[config.mk]
export PLATFORM = ihp-sg13g2
export DESIGN_NAME = alu_op_sequencer_flat
export DESIGN_NICKNAME = d
export VERILOG_FILES = /design/src/rtl/alu_op_sequencer_if.sv /design/src/rtl/alu_op_sequencer.sv /design/src/flat_wrapper.sv
export SDC_FILE = /design/constraint.sdc
export NUM_CORES = 1
export LEC_CHECK = 0
export ABC_AREA = 0
export ABC_CLOCK_PERIOD_IN_PS = 8400
export BUFFER_PORTS_ARGS = -buffer_cell sg13g2_buf_2
export CORE_ASPECT_RATIO = 0.8
export CORE_MARGIN = 30
export CORE_UTILIZATION = 45
export CTS_CLUSTER_DIAMETER = 80
export DETAILED_ROUTE_END_ITERATION = 6
export PLACE_DENSITY = 0.63
export RECOVER_POWER = 100
export SETUP_SLACK_MARGIN = 0.15
export SYNTH_ARGS = -nofsm -noshare
export SYNTH_HDL_FRONTEND = slang
export SYNTH_SLANG_ARGS = --single-unit
export TNS_END_PERCENT = 1
[constraint.sdc]
create_clock -name clk -period 8.4 [get_ports clk]
set_input_delay 1.68 -clock clk [delete_from_list [all_inputs] [get_ports clk]]
set_output_delay 1.68 -clock clk [all_outputs]
set_load 0.02 [all_outputs]
[src/rtl/alu_op_sequencer_if.sv]
// Request/result bus of the ALU op sequencer.
// The decode side drives an op with a valid/ready handshake.
// The writeback side consumes the result with a second valid/ready handshake.
interface alu_op_if #(
  parameter int WIDTH = 32
);
  logic             req_valid;
  logic             req_ready;
  logic             isArith;
  logic             isTwoC;
  logic             LeftOrRight;
  logic [1:0]       Operation;
  logic [2:0]       SetFlag;
  logic [WIDTH-1:0] op_a;
  logic [WIDTH-1:0] op_b;
  logic             res_valid;
  logic             res_ready;
  logic [WIDTH-1:0] result;
  logic             carry_flag;
  logic             zero_flag;
  logic             sign_flag;
  logic             busy;

  modport master (
    output req_valid, isArith, isTwoC, LeftOrRight, Operation, SetFlag, op_a, op_b, res_ready,
    input  req_ready, res_valid, result, carry_flag, zero_flag, sign_flag, busy
  );

  modport slave (
    input  req_valid, isArith, isTwoC, LeftOrRight, Operation, SetFlag, op_a, op_b, res_ready,
    output req_ready, res_valid, result, carry_flag, zero_flag, sign_flag, busy
  );
endinterface

[src/rtl/alu_op_sequencer.sv]
// Multi-cycle ALU execution controller.
// ADD/SUB/AND/XOR complete in one cycle.
// Shifts iterate one bit per cycle.
// C/Z/S flags are written on entry to DONE, masked by SetFlag.
module alu_op_sequencer #(
  parameter int WIDTH = 32,
  parameter int SHW   = 5
) (
  input logic     clk,
  input logic     rst,
  input logic     flush,
  alu_op_if.slave bus
);

  typedef enum logic [1:0] {
    IDLE  = 2'd0,
    SHIFT = 2'd1,
    DONE  = 2'd2
  } stateT;

  localparam logic [1:0] OP_ADD   = 2'b00;
  localparam logic [1:0] OP_AND   = 2'b01;
  localparam logic [1:0] OP_XOR   = 2'b10;
  localparam logic [1:0] OP_SHIFT = 2'b11;

  stateT            stateR, nextStateS;
  logic [WIDTH-1:0] accR;
  logic [SHW-1:0]   countR;
  logic             arithR, leftR;
  logic [2:0]       setFlagR;
  logic [WIDTH-1:0] resultR;
  logic             carryR, zeroR, signR;
  logic             resValidR, reqReadyR, busyR;

  logic             acceptS;
  logic [SHW-1:0]   shamtS;
  logic [WIDTH-1:0] aluResS, shiftAccS, doneResS;
  logic             aluCarryS, shiftOutS, doneCarryS, writeDoneS;
  logic [2:0]       doneSetFlagS;

  // WIDTH+1-bit add so the top bit is the carry-out; SUB is a + ~b + 1
  function automatic logic [WIDTH:0] addWithCarry(input logic [WIDTH-1:0] a,
                                                  input logic [WIDTH-1:0] b,
                                                  input logic             sub);
    logic [WIDTH-1:0] bOp;
    bOp = sub ? ~b : b;
    return {1'b0, a} + {1'b0, bOp} + {{WIDTH{1'b0}}, sub};
  endfunction

  assign acceptS = (stateR == IDLE) && bus.req_valid;
  assign shamtS  = bus.op_b[SHW-1:0];

  // Single-cycle result and carry computed from the request fields at accept
  always_comb begin
    aluResS   = {WIDTH{1'b0}};
    aluCarryS = 1'b0;
    case (bus.Operation)
      OP_ADD:   {aluCarryS, aluResS} = addWithCarry(bus.op_a, bus.op_b, bus.isTwoC);
      OP_AND:   aluResS = bus.op_a & bus.op_b;
      OP_XOR:   aluResS = bus.op_a ^ bus.op_b;
      OP_SHIFT: aluResS = bus.op_a;  // only reached with shamt==0, C stays 0
      default:  aluResS = {WIDTH{1'b0}};
    endcase
  end

  // One-bit shift step of the accumulator and the bit that falls out
  always_comb begin
    shiftAccS = accR;
    shiftOutS = 1'b0;
    if (leftR) begin
      shiftAccS = {accR[WIDTH-2:0], 1'b0};
      shiftOutS = accR[WIDTH-1];
    end else begin
      shiftAccS = {(arithR ? accR[WIDTH-1] : 1'b0), accR[WIDTH-1:1]};
      shiftOutS = accR[0];
    end
  end

  // Next-state decode plus the value/flags to commit on entry to DONE
  always_comb begin
    nextStateS   = stateR;
    writeDoneS   = 1'b0;
    doneResS     = {WIDTH{1'b0}};
    doneCarryS   = 1'b0;
    doneSetFlagS = 3'b000;
    if (flush) begin
      nextStateS = IDLE;
    end else begin
      case (stateR)
        IDLE: begin
          if (acceptS) begin
            if ((bus.Operation == OP_SHIFT) && (shamtS != {SHW{1'b0}})) begin
              nextStateS = SHIFT;
            end else begin
              nextStateS   = DONE;
              writeDoneS   = 1'b1;
              doneResS     = aluResS;
              doneCarryS   = aluCarryS;
              doneSetFlagS = bus.SetFlag;
            end
          end else begin
            nextStateS = IDLE;
          end
        end
        SHIFT: begin
          if (countR == SHW'(1)) begin
            nextStateS   = DONE;
            writeDoneS   = 1'b1;
            doneResS     = shiftAccS;
            doneCarryS   = shiftOutS;
            doneSetFlagS = setFlagR;
          end else begin
            nextStateS = SHIFT;
          end
        end
        DONE: begin
          if (bus.res_ready) begin
            nextStateS = IDLE;
          end else begin
            nextStateS = DONE;
          end
        end
        default: nextStateS = IDLE;
      endcase
    end
  end

  // State register and registered handshake/status outputs
  always_ff @(posedge clk or posedge rst) begin
    if (rst) begin
      stateR    <= IDLE;
      resValidR <= 1'b0;
      reqReadyR <= 1'b1;
      busyR     <= 1'b0;
    end else begin
      stateR    <= nextStateS;
      resValidR <= (nextStateS == DONE);
      reqReadyR <= (nextStateS == IDLE);
      busyR     <= (nextStateS != IDLE);
    end
  end

  // Operand capture at accept and iterative shift accumulator
  always_ff @(posedge clk or posedge rst) begin
    if (rst) begin
      accR     <= {WIDTH{1'b0}};
      countR   <= {SHW{1'b0}};
      arithR   <= 1'b0;
      leftR    <= 1'b0;
      setFlagR <= 3'b000;
    end else if (!flush) begin
      if (acceptS) begin
        accR     <= bus.op_a;
        countR   <= shamtS;
        arithR   <= bus.isArith;
        leftR    <= bus.LeftOrRight;
        setFlagR <= bus.SetFlag;
      end else if (stateR == SHIFT) begin
        accR   <= shiftAccS;
        countR <= countR - SHW'(1);
      end
    end
  end

  // Result and architectural flags, written only when entering DONE
  always_ff @(posedge clk or posedge rst) begin
    if (rst) begin
      resultR <= {WIDTH{1'b0}};
      carryR  <= 1'b0;
      zeroR   <= 1'b0;
      signR   <= 1'b0;
    end else if (writeDoneS) begin
      resultR <= doneResS;
      if (doneSetFlagS[0]) carryR <= doneCarryS;
      if (doneSetFlagS[1]) zeroR  <= (doneResS == {WIDTH{1'b0}});
      if (doneSetFlagS[2]) signR  <= doneResS[WIDTH-1];
    end
  end

  assign bus.req_ready  = reqReadyR;
  assign bus.res_valid  = resValidR;
  assign bus.result     = resultR;
  assign bus.carry_flag = carryR;
  assign bus.zero_flag  = zeroR;
  assign bus.sign_flag  = signR;
  assign bus.busy       = busyR;

endmodule

[src/flat_wrapper.sv]
// flat-port wrapper written by rule: the top's interface ports become plain ports
module alu_op_sequencer_flat 
#(
  parameter int WIDTH = 32,
  parameter int SHW   = 5
)
  (clk, rst, flush, bus_req_valid, bus_isArith, bus_isTwoC, bus_LeftOrRight, bus_Operation, bus_SetFlag, bus_op_a, bus_op_b, bus_res_ready, bus_req_ready, bus_res_valid, bus_result, bus_carry_flag, bus_zero_flag, bus_sign_flag, bus_busy);
  alu_op_if #(.WIDTH(WIDTH)) bus_i ();
  input logic clk;
  input logic rst;
  input logic flush;
  input wire logic [$bits(bus_i.req_valid)-1:0] bus_req_valid;
  input wire logic [$bits(bus_i.isArith)-1:0] bus_isArith;
  input wire logic [$bits(bus_i.isTwoC)-1:0] bus_isTwoC;
  input wire logic [$bits(bus_i.LeftOrRight)-1:0] bus_LeftOrRight;
  input wire logic [$bits(bus_i.Operation)-1:0] bus_Operation;
  input wire logic [$bits(bus_i.SetFlag)-1:0] bus_SetFlag;
  input wire logic [$bits(bus_i.op_a)-1:0] bus_op_a;
  input wire logic [$bits(bus_i.op_b)-1:0] bus_op_b;
  input wire logic [$bits(bus_i.res_ready)-1:0] bus_res_ready;
  output wire logic [$bits(bus_i.req_ready)-1:0] bus_req_ready;
  output wire logic [$bits(bus_i.res_valid)-1:0] bus_res_valid;
  output wire logic [$bits(bus_i.result)-1:0] bus_result;
  output wire logic [$bits(bus_i.carry_flag)-1:0] bus_carry_flag;
  output wire logic [$bits(bus_i.zero_flag)-1:0] bus_zero_flag;
  output wire logic [$bits(bus_i.sign_flag)-1:0] bus_sign_flag;
  output wire logic [$bits(bus_i.busy)-1:0] bus_busy;
  assign bus_i.req_valid = bus_req_valid;
  assign bus_i.isArith = bus_isArith;
  assign bus_i.isTwoC = bus_isTwoC;
  assign bus_i.LeftOrRight = bus_LeftOrRight;
  assign bus_i.Operation = bus_Operation;
  assign bus_i.SetFlag = bus_SetFlag;
  assign bus_i.op_a = bus_op_a;
  assign bus_i.op_b = bus_op_b;
  assign bus_i.res_ready = bus_res_ready;
  assign bus_req_ready = bus_i.req_ready;
  assign bus_res_valid = bus_i.res_valid;
  assign bus_result = bus_i.result;
  assign bus_carry_flag = bus_i.carry_flag;
  assign bus_zero_flag = bus_i.zero_flag;
  assign bus_sign_flag = bus_i.sign_flag;
  assign bus_busy = bus_i.busy;
  alu_op_sequencer #(.WIDTH(WIDTH), .SHW(SHW)) u_core (.clk(clk), .rst(rst), .flush(flush), .bus(bus_i));
endmodule
Word level (Yosys, flattened, before mapping)
Cells that the tools add are included.
- flip-flop bits (word level): 82
- logic and storage cells: 77
- add/subtract/negate cells: 3
- equal/unequal tests: 7
- multiplexer cells: 36
- bitwise operators: 4
- reduce and logical (&&, ||, !) cells: 14
- operator list (cell ; count):
    32-bit two-way mux ; 8
    32-bit case mux with 4 select lines ; 1
    32-bit case mux with 2 select lines ; 1
    32-bit by 32-bit adder with 33-bit output ; 1
    33-bit by 1-bit adder with 33-bit output ; 1
    32-bit bitwise AND ; 1
    32-bit zero test ; 1
    32-bit NOT ; 1
    32-bit bitwise XOR ; 1
    3-bit two-way mux ; 4
    1-bit two-way mux ; 11
    2-bit two-way mux ; 5
    5-bit two-way mux ; 2
    2-bit AND reduction ; 5
    2-bit == test, second input constant ; 4
    2-bit zero test ; 3
    2-bit case mux with 3 select lines ; 1
    3-bit case mux with 2 select lines ; 1
    5-bit by 1-bit == test with 1-bit output, second input constant ; 1
    5-bit nonzero test ; 1
    5-bit by 1-bit subtractor with 5-bit output, second input constant ; 1
    2-bit by 1-bit == test with 1-bit output, second input constant ; 2
    1-bit case mux with 2 select lines ; 2
    2-bit nonzero test ; 2
    other kinds (2) ; 3

Longest topological paths before layout
Gate-level depths: netlist (run 1).
- word-level depth: 10
- depth in mapped cells: 19
- gate-level depth less buffers: 14

Worst setup path after synthesis (run 1)
Ideal clock, no wire load.
- kind: input -> register
- start point: input port bus_isTwoC
- end point: register u_core.zeroR (netlist: u_core.bus.zero_flag)
- setup time: 127 ps
- arrival: 3749 ps
- required time: 8273 ps
- setup slack: 4524 ps
- stages on the path: 18
- buffers on the path: 5
- path through: buf_8 > buf_16 > buf_16 > buf_8 > buf_8 > nor2_1 > a22oi_1 > mux2_1 > mux2_1 > a221oi_1 > and4_2 > and4_2 > nand4_1 > nor4_2 > nand4_1 > nor4_2 > nand4_1 > o21ai_1
- cells in the longest elaborated chain, start to end: 9
- ends and longest elaborated chain (item ; line ; RTL):
    from (decl) ; flat_wrapper.sv:14 ; input wire logic [$bits(bus_i.isTwoC)-1:0] bus_isTwoC;
    32-bit two-way mux ; alu_op_sequencer.sv:46 ; bOp = sub ? ~b : b;
    32-bit by 32-bit adder with 33-bit output ; alu_op_sequencer.sv:47 ; return {1'b0, a} + {1'b0, bOp} + {{WIDTH{1'b0}}, sub};
    33-bit by 1-bit adder with 33-bit output (*) ; alu_op_sequencer.sv:47 ;
    32-bit case mux with 4 select lines (*) ; alu_op_sequencer.sv:57 ; case (bus.Operation)
    32-bit two-way mux (*) ; alu_op_sequencer.sv:92 ; if ((bus.Operation == OP_SHIFT) && (shamtS != {SHW{1'b0}})) begin
    32-bit two-way mux (*) ; alu_op_sequencer.sv:91 ; if (acceptS) begin
    32-bit case mux with 2 select lines (*) ; alu_op_sequencer.sv:89 ; case (stateR)
    32-bit two-way mux (*) ; alu_op_sequencer.sv:86 ; if (flush) begin
    32-bit zero test (*) ; alu_op_sequencer.sv:175 ; if (doneSetFlagS[1]) zeroR <= (doneResS == {WIDTH{1'b0}});
    to (signal assigned) ; alu_op_sequencer.sv:175 ;
    to (decl) ; alu_op_sequencer.sv:32 ; logic carryR, zeroR, signR;
Mark *: on every way between the ends. The rest lies on a longest branch, timed or not.
A chain may end at the register's enable or synchronous reset.

Final worst setup path (run 1)
Same ends and word-level chain as after synthesis.

==> results of run 1 <==
## synthesized netlist by cell type
cell      count  area, um^2
and3_2        2       25.40
a21oi_1     147        1334
or2_1        24       217.7
a22oi_1      58       629.2
xor2_1       25       362.9
nor2b_2       1       12.70
dfrbpq_1     81        3968
nor2_1      112       812.9
nand2_1     140        1016
a21oi_2       4       58.06
buf_2        20       181.4
nand4_1      17       185.1
a221oi_1     38       551.6
and3_1       11       139.7
and4_2        2       32.66
or4_1         8       116.1
nor3_1       48       435.5
buf_4        20       290.3
or3_1        12       152.4
buf_8        16       377.4
or4_2         1       16.33
inv_4         1       10.89
nand2b_1     55       499.0
xnor2_1      45       653.2
nand3b_1     15       190.5
buf_16        4       181.4
nand2_2       3       32.66
and4_1        3       43.55
nor4_1       14       152.4
nor4_2        5       108.9
o21ai_1     177        1606
a21o_1       13       165.1
nor2b_1      35       317.5
nor3_2        2       32.66
and2_1       63       571.5
mux2_1       64        1161
mux2_2        4       79.83
nand3_1      63       571.5
buf_1        93       675.0
inv_1        52       283.0
## kinds of logic (layout without fill, tap and decap cells)
kind of cell | after synthesis | after routing | share of synthesized area [%]
buf+inv | 206 | 348 | 10.96
mux | 68 | 68 | 6.800
compound gates | 437 | 437 | 23.80
flops | 81 | 81 | 21.74
simple gates | 636 | 636 | 31.14
xor+xnor | 70 | 70 | 5.567
## through the flow
stage	hold slack, ns	area [um^2]	setup slack [ns]
after floorplan	0.2704	18250	4.524
after CTS	0.2955	19490	2.945
after global routing	0.3105	19380	2.305
final	0.2927	19380	2.608
after global placement	0.2854	18660	2.826
after detailed placement	0.2877	18660	2.638
## report_power, final
part | switching (uW) | internal [uW] | total (uW)
clock network | 136 | 290 | 427
registers | 45.0 | 658 | 704
logic | 308 | 204 | 513
total | 489 | 1150 | 1640
## registers in the layout (all words and copies together) (netlist names)
signal	flops
u_core.bus.sign_flag	1
u_core.stateR	1
u_core.accR	32
u_core.countR	5
u_core.bus.zero_flag	1
u_core.bus.result	32
u_core.bus.res_valid	1
u_core.leftR	1
u_core.setFlagR	3
u_core.arithR	1
u_core.bus.req_ready	1
u_core.bus.carry_flag	1
u_core.bus.busy	1
## layer usage
metal / vias to the layer above / part of all wire (%) / GRT usage, %
Metal1: 5558 / - / -
Metal2: 5125 / 50 / 21.81
Metal3: 357 / 46 / 15.27
Metal4: 8 / 4.0 / 0
Metal5: - / 0.11 / 0
## worst max-delay path, cell delays in order
cell	delay (ns)
buf_1	0.13
buf_1	0.17
buf_1	0.17
buf_1	0.18
buf_1	0.19
buf_1	0.20
buf_1	0.17
buf_1	0.17
buf_1	0.17
buf_1	0.20
buf_1	0.19
buf_1	0.17
nor2b_1	0.08
or2_1	0.14
a221oi_1	0.14
o21ai_1	0.16
nor4_1	0.49
or3_1	0.21
a21oi_1	0.08
nor4_1	0.22
nand4_1	0.19
nor4_1	0.26
nand4_1	0.15
o21ai_1	0.05
## layout by cell type, fill, tap and decap left out, types with 3 or more instances in the layout
cell        n
nor2_1    112
or3_1      12
nand3b_1   15
and2_1     63
a21o_1     13
mux2_2      4
nor2b_1    35
and4_1      3
buf_1     191
or2_1      24
a21oi_1   148
a21oi_2     3
xor2_1     25
or4_1       8
and3_1     11
buf_2      72
xnor2_1    45
nor3_1     48
nand2b_1   55
buf_16     16
a221oi_1   38
a22oi_1    58
o21ai_1   177
mux2_1     64
nand3_1    63
nor4_1     17
nand2_1   141
nand4_1    17
inv_1      67
dfrbpq_1   81
## worst max path at each step
stage,cells after the start,to
floorplan,18,u_core.bus.zero_flag$_DFFE_PP0P_
global placement,24,u_core.bus.zero_flag$_DFFE_PP0P_
detailed placement,24,u_core.bus.zero_flag$_DFFE_PP0P_
CTS,24,u_core.bus.zero_flag$_DFFE_PP0P_
global route,24,u_core.bus.zero_flag$_DFFE_PP0P_
finish,24,u_core.bus.zero_flag$_DFFE_PP0P_
## final cells by class
class	count	area share, %
multi-input combinational	1211	63.19
sequential	81	20.48
timing repair buffer	263	10.53
clock buffer	17	3.867
inverter	53	1.517
clock inverter	15	0.4214
==> impl_metrics.csv, run 1 <==
group,metric,value,unit
timing,hold_viol_final,0,
cells_and_area,num_antenna_cells,0,
placed_design,place_hpwl,40560,um
clock_network,cts-htree-levels,4,
floorplanning,chipWidth,285.2,um
worst_hold_path,whs_path_depth,2,
setup_path,critPathArrivalTime,5.96,ns
pwr,ir_drop,0.002961,V
clock_network,cts.repair.resized,0,
pwr,p_per_area,84.81,nW/um^2
clock_network,cts_inserted_buffers,17,
detailed_routing,via_per_inst,6.737,
setup_path,crit_required,8.57,ns
global_route,grt_pass1_wl,73810,um
timing,tns,0,ns
timing,drv_fanout,1,
placed_design,place_congestion,0.5109,
clock_network,hold_buffers,0,
setup_path,critPathMaxFanout,8,
timing,finalCriticalPeriod,5.792,ns
pwr,p_total,1643,uW
placed_design,dpl.cell_count,1608,
detailed_routing,vias,11050,
timing,fin_crit_sh,68.96,%
clock_network,cts_tree,"done",
flow_run,cap_violations,0,
logic_synthesis,ys_types,40,
global_route,grt_usage,9.116,%
setup_path,startpoint,"bus_isTwoC",
cells_and_area,multi_input_area,12240,um^2
detailed_routing,drt-metal2-wl,24350,um
detailed_routing,ant_nets,0,
cells_and_area,n_fill_cell,2564,
cells_and_area,layout.cells.non_filler,1640,
floorplanning,coreArea,39910,um^2
timing,setup_violations,0,
logic_synthesis,syn_inst,1498,
logic_synthesis,yosysWarnings,1,
floorplanning,tapCellCount,0,
timing,fmax,0.1726,GHz
setup_path,rr_worst_depth,15,
timing,worstMarginPinSlew,0.5292,ns
clock_network,cts_setup_buffers,0,
detailed_routing,metal3_length,22480,um
cells_and_area,utilization,48.55,%
clock_network,clock_path_buffers,2,
detailed_routing,metal4_length,1977,um
global_route,first_global_vias,10730,
floorplanning,core.rowCount,47,
outcome,status,"finished with violations",
setup_path,r2r_slack,5.39,ns
pwr,leakagePower,1.347,uW
logic_synthesis,ys_seq_area_share,21.74,%
clock_network,clk_latency,0.30,ns
cells_and_area,layout.nets,1704,
floorplanning,ioPinCount,115,
clock_network,clk_pin_slew,0.03,ns
global_route,grt_max_degree,17,
detailed_routing,drtIter0Drc,581,
timing,relSlewSlack,78.90,%
setup_path,end_kind,"flip-flop",
global_route,gr-total-overflow,0,
global_route,antenna_found_initial,0,
detailed_routing,wl_per_cell,29.79,um
placed_design,numPortBuffers,114,
worst_hold_path,min_from,"u_core.accR[1]$_DFFE_PP0P_",
clock_network,cts_root_buf,"buf_8",
cells_and_area,drive_gt1_share,6.646,%
floorplanning,die_h,240.1,um
timing,grt_setup_unrepaired,"false",
setup_path,cp-start-kind,"input port",
clock_network,cts.sinks,81,
setup_path,rr_startpoint,"u_core.stateR[0]$_DFF_PP0_",
detailed_routing,routed_wl,48860,um
setup_path,timing.rr.end,"u_core.bus.zero_flag$_DFFE_PP0P_",
logic_synthesis,syn_area_per_cell,12.18,um^2
cells_and_area,area_delta_synth_final,6.153,%
floorplanning,dieArea,68480,um^2
logic_synthesis,synth_area,18250,um^2
timing,slew_violations,0,
cells_and_area,regArea,3968,um^2
logic_synthesis,synth-seq-cells,81,
detailed_routing,drc_errors,0,
setup_path,path_class,"in -> reg",
worst_hold_path,hp-class,"reg -> reg",
worst_hold_path,hold_end,"u_core.accR[1]$_DFFE_PP0P_",
timing,skew,0.002788,ns
outcome,violations,"fanout limit",
detailed_routing,first_pass_iters,6,
floorplanning,start_util,45.74,%
logic_synthesis,synth_nets,1575,
(Power assumes the default switching activity.)
==> run 2, diff against run 1 <==
--- a/config.mk
+++ b/config.mk
@@ -5,15 +5,15 @@
 export SDC_FILE = /design/constraint.sdc
 export NUM_CORES = 1
 export LEC_CHECK = 0
-export ABC_AREA = 0
-export ABC_CLOCK_PERIOD_IN_PS = 8400
+export ABC_AREA = 1
+export ABC_CLOCK_PERIOD_IN_PS = 5500
 export BUFFER_PORTS_ARGS = -buffer_cell sg13g2_buf_2
 export CORE_ASPECT_RATIO = 0.8
 export CORE_MARGIN = 30
 export CORE_UTILIZATION = 45
 export CTS_CLUSTER_DIAMETER = 80
 export DETAILED_ROUTE_END_ITERATION = 6
-export PLACE_DENSITY = 0.63
+export PLACE_DENSITY = 0.65
 export RECOVER_POWER = 100
 export SETUP_SLACK_MARGIN = 0.15
 export SYNTH_ARGS = -nofsm -noshare
==> constraint.sdc (replaced) <==
create_clock -name clk -period 5.5 [get_ports clk]
set_input_delay 1.1 -clock clk [delete_from_list [all_inputs] [get_ports clk]]
set_output_delay 1.1 -clock clk [all_outputs]
set_load 0.02 [all_outputs]
==> impl_metrics.csv, run 2 <==
group,metric,value,unit
outcome,status,"finished with violations",
outcome,violations,"fanout limit",
detailed_routing,first_pass_iters,5,
placed_design,preCtsSetupSlack,1.413,ns
logic_synthesis,ys_types,31,
worst_hold_path,whs_path_depth,2,
floorplanning,die_h,213.0,um
pwr,switching_share,28.05,%
setup_path,path_class,"in -> reg",
global_route,grt_busiest_layer,"Metal2",
pwr,p_clk_share,28.1,%
setup_path,cp_common_cell,"nand2_1",
pwr,leakagePower,0.9268,uW
floorplanning,coreArea,28810,um^2
detailed_routing,vias,7639,
clock_network,hold_buffers,0,
global_route,grtUsagemetal4,0.03239,%
pwr,seqPwrFrac,45.8,%
detailed_routing,wl_per_cell,24.66,um
setup_path,rr_worst_depth,26,
clock_network,cts_root_buf,"buf_8",
cells_and_area,final_common_cell,"nand2_1",
clock_network,cts.sinks,81,
floorplanning,ioPinCount,115,
logic_synthesis,syn_inst,1144,
logic_synthesis,yosys.area.top_type,"dfrbpq_1",
worst_hold_path,hp-class,"reg -> reg",
cells_and_area,area_delta_synth_final,12.65,%
global_route,grt_usage,7.966,%
worst_hold_path,hold_end,"u_core.bus.sign_flag$_DFFE_PP0P_",
detailed_routing,routed_wl,32430,um
logic_synthesis,synth_ff_type,"dfrbpq_1",
timing,drv_fanout,1,
global_route,first_global_vias,7648,
timing,skew,0.004394,ns
detailed_routing,metal4_length,806,um
global_route,grt_max_degree,17,
timing,slew_violations,0,
global_route,grt_pass1_wl,49410,um
detailed_routing,metal3_length,15950,um
clock_network,clk_pin_slew,0.03,ns
setup_path,critPathMaxFanout,8,
global_route,antenna_found_initial,0,
logic_synthesis,synth-seq-cells,81,
flow_run,cap_violations,0,
cells_and_area,layout.cells.non_filler,1315,
clock_network,cts.repair.resized,0,
global_route,gr-usage-metal3,14.31,%
floorplanning,start_util,45.69,%
floorplanning,tapCellCount,0,
pwr,ir_drop,0.003229,V
setup_path,cp_slowest_cell,"buf_1",
timing,hold_viol_final,0,
cells_and_area,layout.nets,1379,
setup_path,critPathArrivalTime,4.27,ns
floorplanning,core.rowCount,40,
placed_design,placed_cell_area,14170,um^2
worst_hold_path,min_from,"u_core.bus.sign_flag$_DFFE_PP0P_",
timing,worstMarginPinSlew,0.4262,ns
logic_synthesis,ys_seq_area_share,30.14,%
placed_design,dpl.cell_count,1283,
setup_path,crit_required,5.68,ns
clock_network,cts_tree,"done",
cells_and_area,num_antenna_cells,0,
setup_path,r2r_slack,2.41,ns
logic_synthesis,yosysWarnings,1,
setup_path,end_kind,"flip-flop",
logic_synthesis,yosys-top-cells-area,"dfrbpq_1 30%, o21ai_1 13%, nand2_1 11%",
timing,setup_violations,0,
detailed_routing,drc_errors,0,
detailed_routing,drtIter0Drc,368,
cells_and_area,n_fill_cell,1830,
timing,fin_crit_sh,74.36,%
timing,grt_setup_unrepaired,"false",
floorplanning,chipWidth,251.2,um
clock_network,clock_path_buffers,2,
timing,finalCriticalPeriod,4.090,ns
timing,tns,0,ns
pwr,p_comb_share,26.1,%
cells_and_area,final_cell_mix,"213 x nand2_1, 185 x o21ai_1, 168 x inv_1",
floorplanning,dieArea,53510,um^2
setup_path,rr_startpoint,"u_core.bus.res_valid$_DFF_PP0_",
detailed_routing,via_per_inst,5.809,
timing,layout_setup_ws,1.410,ns
clock_network,cts_inserted_buffers,17,
pwr,p_sw,646.8,uW
placed_design,place_hpwl,27090,um
detailed_routing,ant_nets,0,
logic_synthesis,synth_area,13170,um^2
timing,fmax,0.2445,GHz
clock_network,cts_setup_buffers,0,
global_route,gr-total-overflow,0,
logic_synthesis,post-synth-top-count-cell,"nand2_1",
setup_path,cp-start-kind,"input port",
logic_synthesis,syn_area_per_cell,11.51,um^2
clock_network,clk_latency,0.30,ns
global_route,use_metal2,17.82,%
cells_and_area,stdcell_area,14830,um^2
clock_network,cts-htree-levels,4,
logic_synthesis,synth_top_cell_area_share,30.14,%
placed_design,numPortBuffers,114,
detailed_routing,drt-metal2-wl,15660,um
logic_synthesis,synth_nets,1221,
pwr,p_per_area,155.5,nW/um^2
setup_path,slowest_delay,0.27,ns
timing,relSlewSlack,83.00,%
placed_design,place_congestion,0.5248,
logic_synthesis,synth_top_cells_by_count,"192 x nand2_1, 185 x o21ai_1, 153 x inv_1",
cells_and_area,drive_gt1_share,9.810,%
pwr,p_int,1659,uW
setup_path,timing.rr.end,"u_core.bus.zero_flag$_DFFE_PP0P_",
run 2: changes by cell type after synthesis, moves of 39 or more:
| cell | before | now |
|---|---|---|
| nand2b_1 | 55 | 16 |
| nor3_1 | 48 | 6 |
| inv_1 | 52 | 153 |
| nand2_1 | 140 | 192 |
| mux2_1 | 64 | 16 |
| buf_1 | 93 | 45 |
| nand2_2 | 3 | 43 |
| a21oi_1 | 147 | 90 |
| and2_1 | 63 | 8 |
run 2: final cells by class:
| cell class | count | area, um^2 | area share, % |
|---|---|---|---|
| multi-input cells | 846 | 7595 | 51.21 |
| flip-flops and latches | 81 | 3968 | 26.76 |
| repair buffers | 195 | 1546 | 10.42 |
| clock buffers | 17 | 749.3 | 5.053 |
| clock inverters | 15 | 81.65 | 0.5505 |
| inverters | 161 | 890.9 | 6.007 |
run 2: worst max-delay path: cells and delay by family:
kind	cells	cell delay (ns)
and+or+nand+nor	32	2.43
buffers and inverters	3	0.49
xor gates and xnor gates	1	0.17
AOI/OAI and AO/OA	1	0.09
run 2: cell families (layout without fill, tap and decap cells):
| group | after synthesis | in the layout | share of synthesized area, % |
|---|---|---|---|
| compound gates | 310 | 310 | 22.12 |
| xor+xnor | 40 | 40 | 4.410 |
| buf+inv | 217 | 388 | 11.44 |
| flops | 81 | 81 | 30.14 |
| mux | 16 | 16 | 2.205 |
| simple gates | 480 | 480 | 29.69 |
run 2: layer usage:
metal / up-vias / part of all wire, %
Metal3: 153 / 49
Metal1: 4057 / -
Metal2: 3427 / 48
Metal5: - / 0.025
Metal4: 2 / 2.5
run 2: metrics by stage:
| stage | util [%] | hold slack, ns | total power [uW] |
|---|---|---|---|
| after floorplan | - | 0.2861 | 1492 |
| after global placement | 49.19 | 0.2929 | 1673 |
| after detailed placement | 49.19 | 0.2910 | 1679 |
| after CTS | 52.08 | 0.3033 | 2334 |
| after global routing | 51.47 | 0.3075 | 2423 |
| final | 51.47 | 0.2977 | 2306 |
run 2: worst max-delay path by stage:
stage / startpoint / end / slack (ns) / depth (start not counted)
6_report: bus_isTwoC / u_core.bus.zero_flag$_DFFE_PP0P_ / 1.41 / 37
3_3_place_gp: bus_isTwoC / u_core.bus.zero_flag$_DFFE_PP0P_ / 1.48 / 35
5_1_grt: bus_isTwoC / u_core.bus.zero_flag$_DFFE_PP0P_ / 0.99 / 33
4_1_cts: bus_op_b[0] / u_core.bus.zero_flag$_DFFE_PP0P_ / 1.70 / 28
2_1_floorplan: bus_isTwoC / u_core.bus.zero_flag$_DFFE_PP0P_ / 2.11 / 34
3_5_place_dp: bus_op_b[0] / u_core.bus.zero_flag$_DFFE_PP0P_ / 1.41 / 28
run 2: power by group through the flow:
stage	logic, uW	clock network (uW)	registers (uW)
5_1_grt	678	675	1070
6_report	601	648	1060
3_3_place_gp	609	0	1060
3_5_place_dp	614	0	1060
2_1_floorplan	413	0	1080
4_1_cts	620	655	1060
==> run 3, diff against run 2 <==
--- a/config.mk
+++ b/config.mk
@@ -5,15 +5,15 @@
 export SDC_FILE = /design/constraint.sdc
 export NUM_CORES = 1
 export LEC_CHECK = 0
-export ABC_AREA = 1
-export ABC_CLOCK_PERIOD_IN_PS = 5500
+export ABC_AREA = 0
+export ABC_CLOCK_PERIOD_IN_PS = 3340
 export BUFFER_PORTS_ARGS = -buffer_cell sg13g2_buf_2
 export CORE_ASPECT_RATIO = 0.8
 export CORE_MARGIN = 30
 export CORE_UTILIZATION = 45
 export CTS_CLUSTER_DIAMETER = 80
 export DETAILED_ROUTE_END_ITERATION = 6
-export PLACE_DENSITY = 0.65
+export PLACE_DENSITY = 0.66
 export RECOVER_POWER = 100
 export SETUP_SLACK_MARGIN = 0.15
 export SYNTH_ARGS = -nofsm -noshare
==> constraint.sdc (replaced) <==
create_clock -name clk -period 3.34 [get_ports clk]
set_input_delay 0.668 -clock clk [delete_from_list [all_inputs] [get_ports clk]]
set_output_delay 0.668 -clock clk [all_outputs]
set_load 0.02 [all_outputs]
==> impl_metrics.csv, run 3 (synthesis results as in run 1) <==
group,metric,value,unit
cells_and_area,num_antenna_cells,0,
floorplanning,start_util,45.74,%
placed_design,place_hpwl,41620,um
placed_design,preCtsSetupSlack,-0.07140,ns
detailed_routing,via_per_inst,6.642,
cells_and_area,drive_gt1_share,8.281,%
clock_network,hold_buffers,0,
clock_network,clk_pin_slew,0.03,ns
clock_network,cts_inserted_buffers,17,
cells_and_area,final_common_cell,"buf_1",
clock_network,cts.sinks,81,
floorplanning,coreArea,39910,um^2
detailed_routing,first_pass_iters,4,
global_route,antenna_found_initial,0,
floorplanning,dieArea,68480,um^2
floorplanning,die_h,240.1,um
clock_network,cts_root_buf,"buf_8",
timing,worstMarginPinSlew,0.6696,ns
pwr,ir_drop,0.01403,V
detailed_routing,routed_wl,49950,um
timing,relSlewSlack,73.30,%
timing,finalCriticalPeriod,3.194,ns
clock_network,cts-htree-levels,4,
flow_run,cap_violations,0,
floorplanning,ioPinCount,115,
timing,slew_violations,0,
placed_design,place_congestion,0.5202,
setup_path,r2r_slack,0.48,ns
placed_design,placed_cell_area,19360,um^2
global_route,gr-total-overflow,0,
setup_path,end_kind,"flip-flop",
cells_and_area,stdcell_area,20300,um^2
detailed_routing,drtIter0Drc,905,
setup_path,cp_common_cell,"buf_1",
floorplanning,tapCellCount,0,
timing,fin_crit_sh,95.64,%
timing,layout_setup_ws,0.1458,ns
setup_path,cp_slowest_cell,"a221oi_1",
clock_network,cts_tree,"done",
global_route,first_global_vias,11180,
cells_and_area,layout.nets,1803,
setup_path,critPathArrivalTime,3.37,ns
detailed_routing,drc_errors,0,
setup_path,critPathTopFamily,"buffers and inverters",
setup_path,rr_startpoint,"u_core.stateR[0]$_DFF_PP0_",
cells_and_area,multi_input_area,12290,um^2
global_route,grt_max_degree,17,
placed_design,numPortBuffers,114,
global_route,gr-usage-metal3,15.89,%
setup_path,crit_required,3.52,ns
clock_network,clock_path_buffers,2,
detailed_routing,vias,11550,
worst_hold_path,hp-class,"reg -> reg",
cells_and_area,regArea,3968,um^2
outcome,violations,"fanout limit",
global_route,grtUsagemetal4,0.04980,%
floorplanning,chipWidth,285.2,um
global_route,use_metal2,21.50,%
global_route,grt_pass1_wl,75300,um
outcome,status,"finished with violations",
timing,drv_fanout,1,
setup_path,path_class,"in -> reg",
timing,grt_setup_unrepaired,"true",
timing,setup_violations,0,
clock_network,clk_latency,0.30,ns
global_route,grt_usage,9.230,%
pwr,p_per_area,206.0,nW/um^2
setup_path,cp-endpoint,"u_core.bus.result[12]$_DFFE_PP0P_",
global_route,grt_busiest_layer,"Metal2",
floorplanning,core.rowCount,47,
pwr,leakagePower,1.304,uW
setup_path,cp-start-kind,"input port",
detailed_routing,ant_nets,0,
cells_and_area,final_cell_mix,"261 x buf_1, 177 x o21ai_1, 149 x a21oi_1",
timing,skew,0.01154,ns
setup_path,startpoint,"bus_isTwoC",
timing,hold_viol_final,0,
setup_path,rr_worst_depth,21,
setup_path,critPathMaxFanout,8,
setup_path,cp.depth,27,
detailed_routing,wl_per_cell,28.72,um
cells_and_area,n_fill_cell,2505,
setup_path,timing.rr.end,"u_core.bus.result[12]$_DFFE_PP0P_",
cells_and_area,area_delta_synth_final,11.20,%
setup_path,slowest_delay,0.23,ns
timing,fmax,0.3131,GHz
setup_path,path_buf_inv,19,
==> run 3: per-stage QoR <==
stage | instances | total power [uW] | util [%] | hold WS, ns | setup TNS (ns)
after floorplan | 1498 | 2709 | - | 0.2704 | 0
after global placement | 1684 | 3087 | 48.52 | 0.2848 | -0.06125
after detailed placement | 1684 | 3112 | 48.52 | 0.2854 | -0.07140
after CTS | 1716 | 4191 | 50.60 | 0.2935 | 0
after global routing | 1739 | 4384 | 50.86 | 0.3092 | 0
final | 1739 | 4182 | 50.86 | 0.2961 | 0
==> run 3: layout make-up <==
type                       instances  share of cell area (%)
clock buffer                      17                   3.692
inverter                          53                   1.448
multi-input combinational       1211                   60.56
clock inverter                    15                  0.4023
sequential                        81                   19.55
timing repair buffer             362                   14.35
==> run 3: power by group <==
part | switching (uW) | internal, uW
Sequential | 117 | 1660
Clock | 337 | 730
Combinational | 787 | 554
Total | 1240 | 2940
==> run 3: metal layers <==
metal	wire, um	vias to the layer above
Metal2	24420	5347
Metal4	2102	8
Metal1	-	5773
Metal5	85	-
Metal3	23340	423
==> run 3: worst register-to-register path, stage delays in order, from the launching register on <==
cell	delay, ns
dfrbpq_1	0.22
nor2_1	0.10
nand2_1	0.22
buf_1	0.16
buf_1	0.13
nor3_1	0.54
a221oi_1	0.27
buf_1	0.12
buf_1	0.08
buf_1	0.07
buf_1	0.07
buf_1	0.06
buf_1	0.07
buf_1	0.07
buf_1	0.07
buf_1	0.07
buf_1	0.06
buf_1	0.06
buf_1	0.06
buf_1	0.06
buf_1	0.09
a21oi_1	0.08
==> run 3: worst min-delay path by stage <==
stage	depth (start not counted)	to	startpoint	slack, ns
finish	2	u_core.bus.result[30]$_DFFE_PP0P_	u_core.bus.result[30]$_DFFE_PP0P_	0.30
global route	2	u_core.accR[14]$_DFFE_PP0P_	u_core.accR[14]$_DFFE_PP0P_	0.31
CTS	2	u_core.accR[9]$_DFFE_PP0P_	u_core.accR[9]$_DFFE_PP0P_	0.29
detailed placement	2	u_core.accR[9]$_DFFE_PP0P_	u_core.accR[9]$_DFFE_PP0P_	0.29
global placement	2	u_core.accR[9]$_DFFE_PP0P_	u_core.accR[9]$_DFFE_PP0P_	0.28
floorplan	2	u_core.accR[21]$_DFFE_PP0P_	u_core.accR[21]$_DFFE_PP0P_	0.27
==> run 3: repair_timing <==
action	4_1_cts	5_1_grt
endpoints found under the setup margin	0	1
endpoints found under the hold margin	0	0
gates resized for setup	0	10
setup buffers	0	23
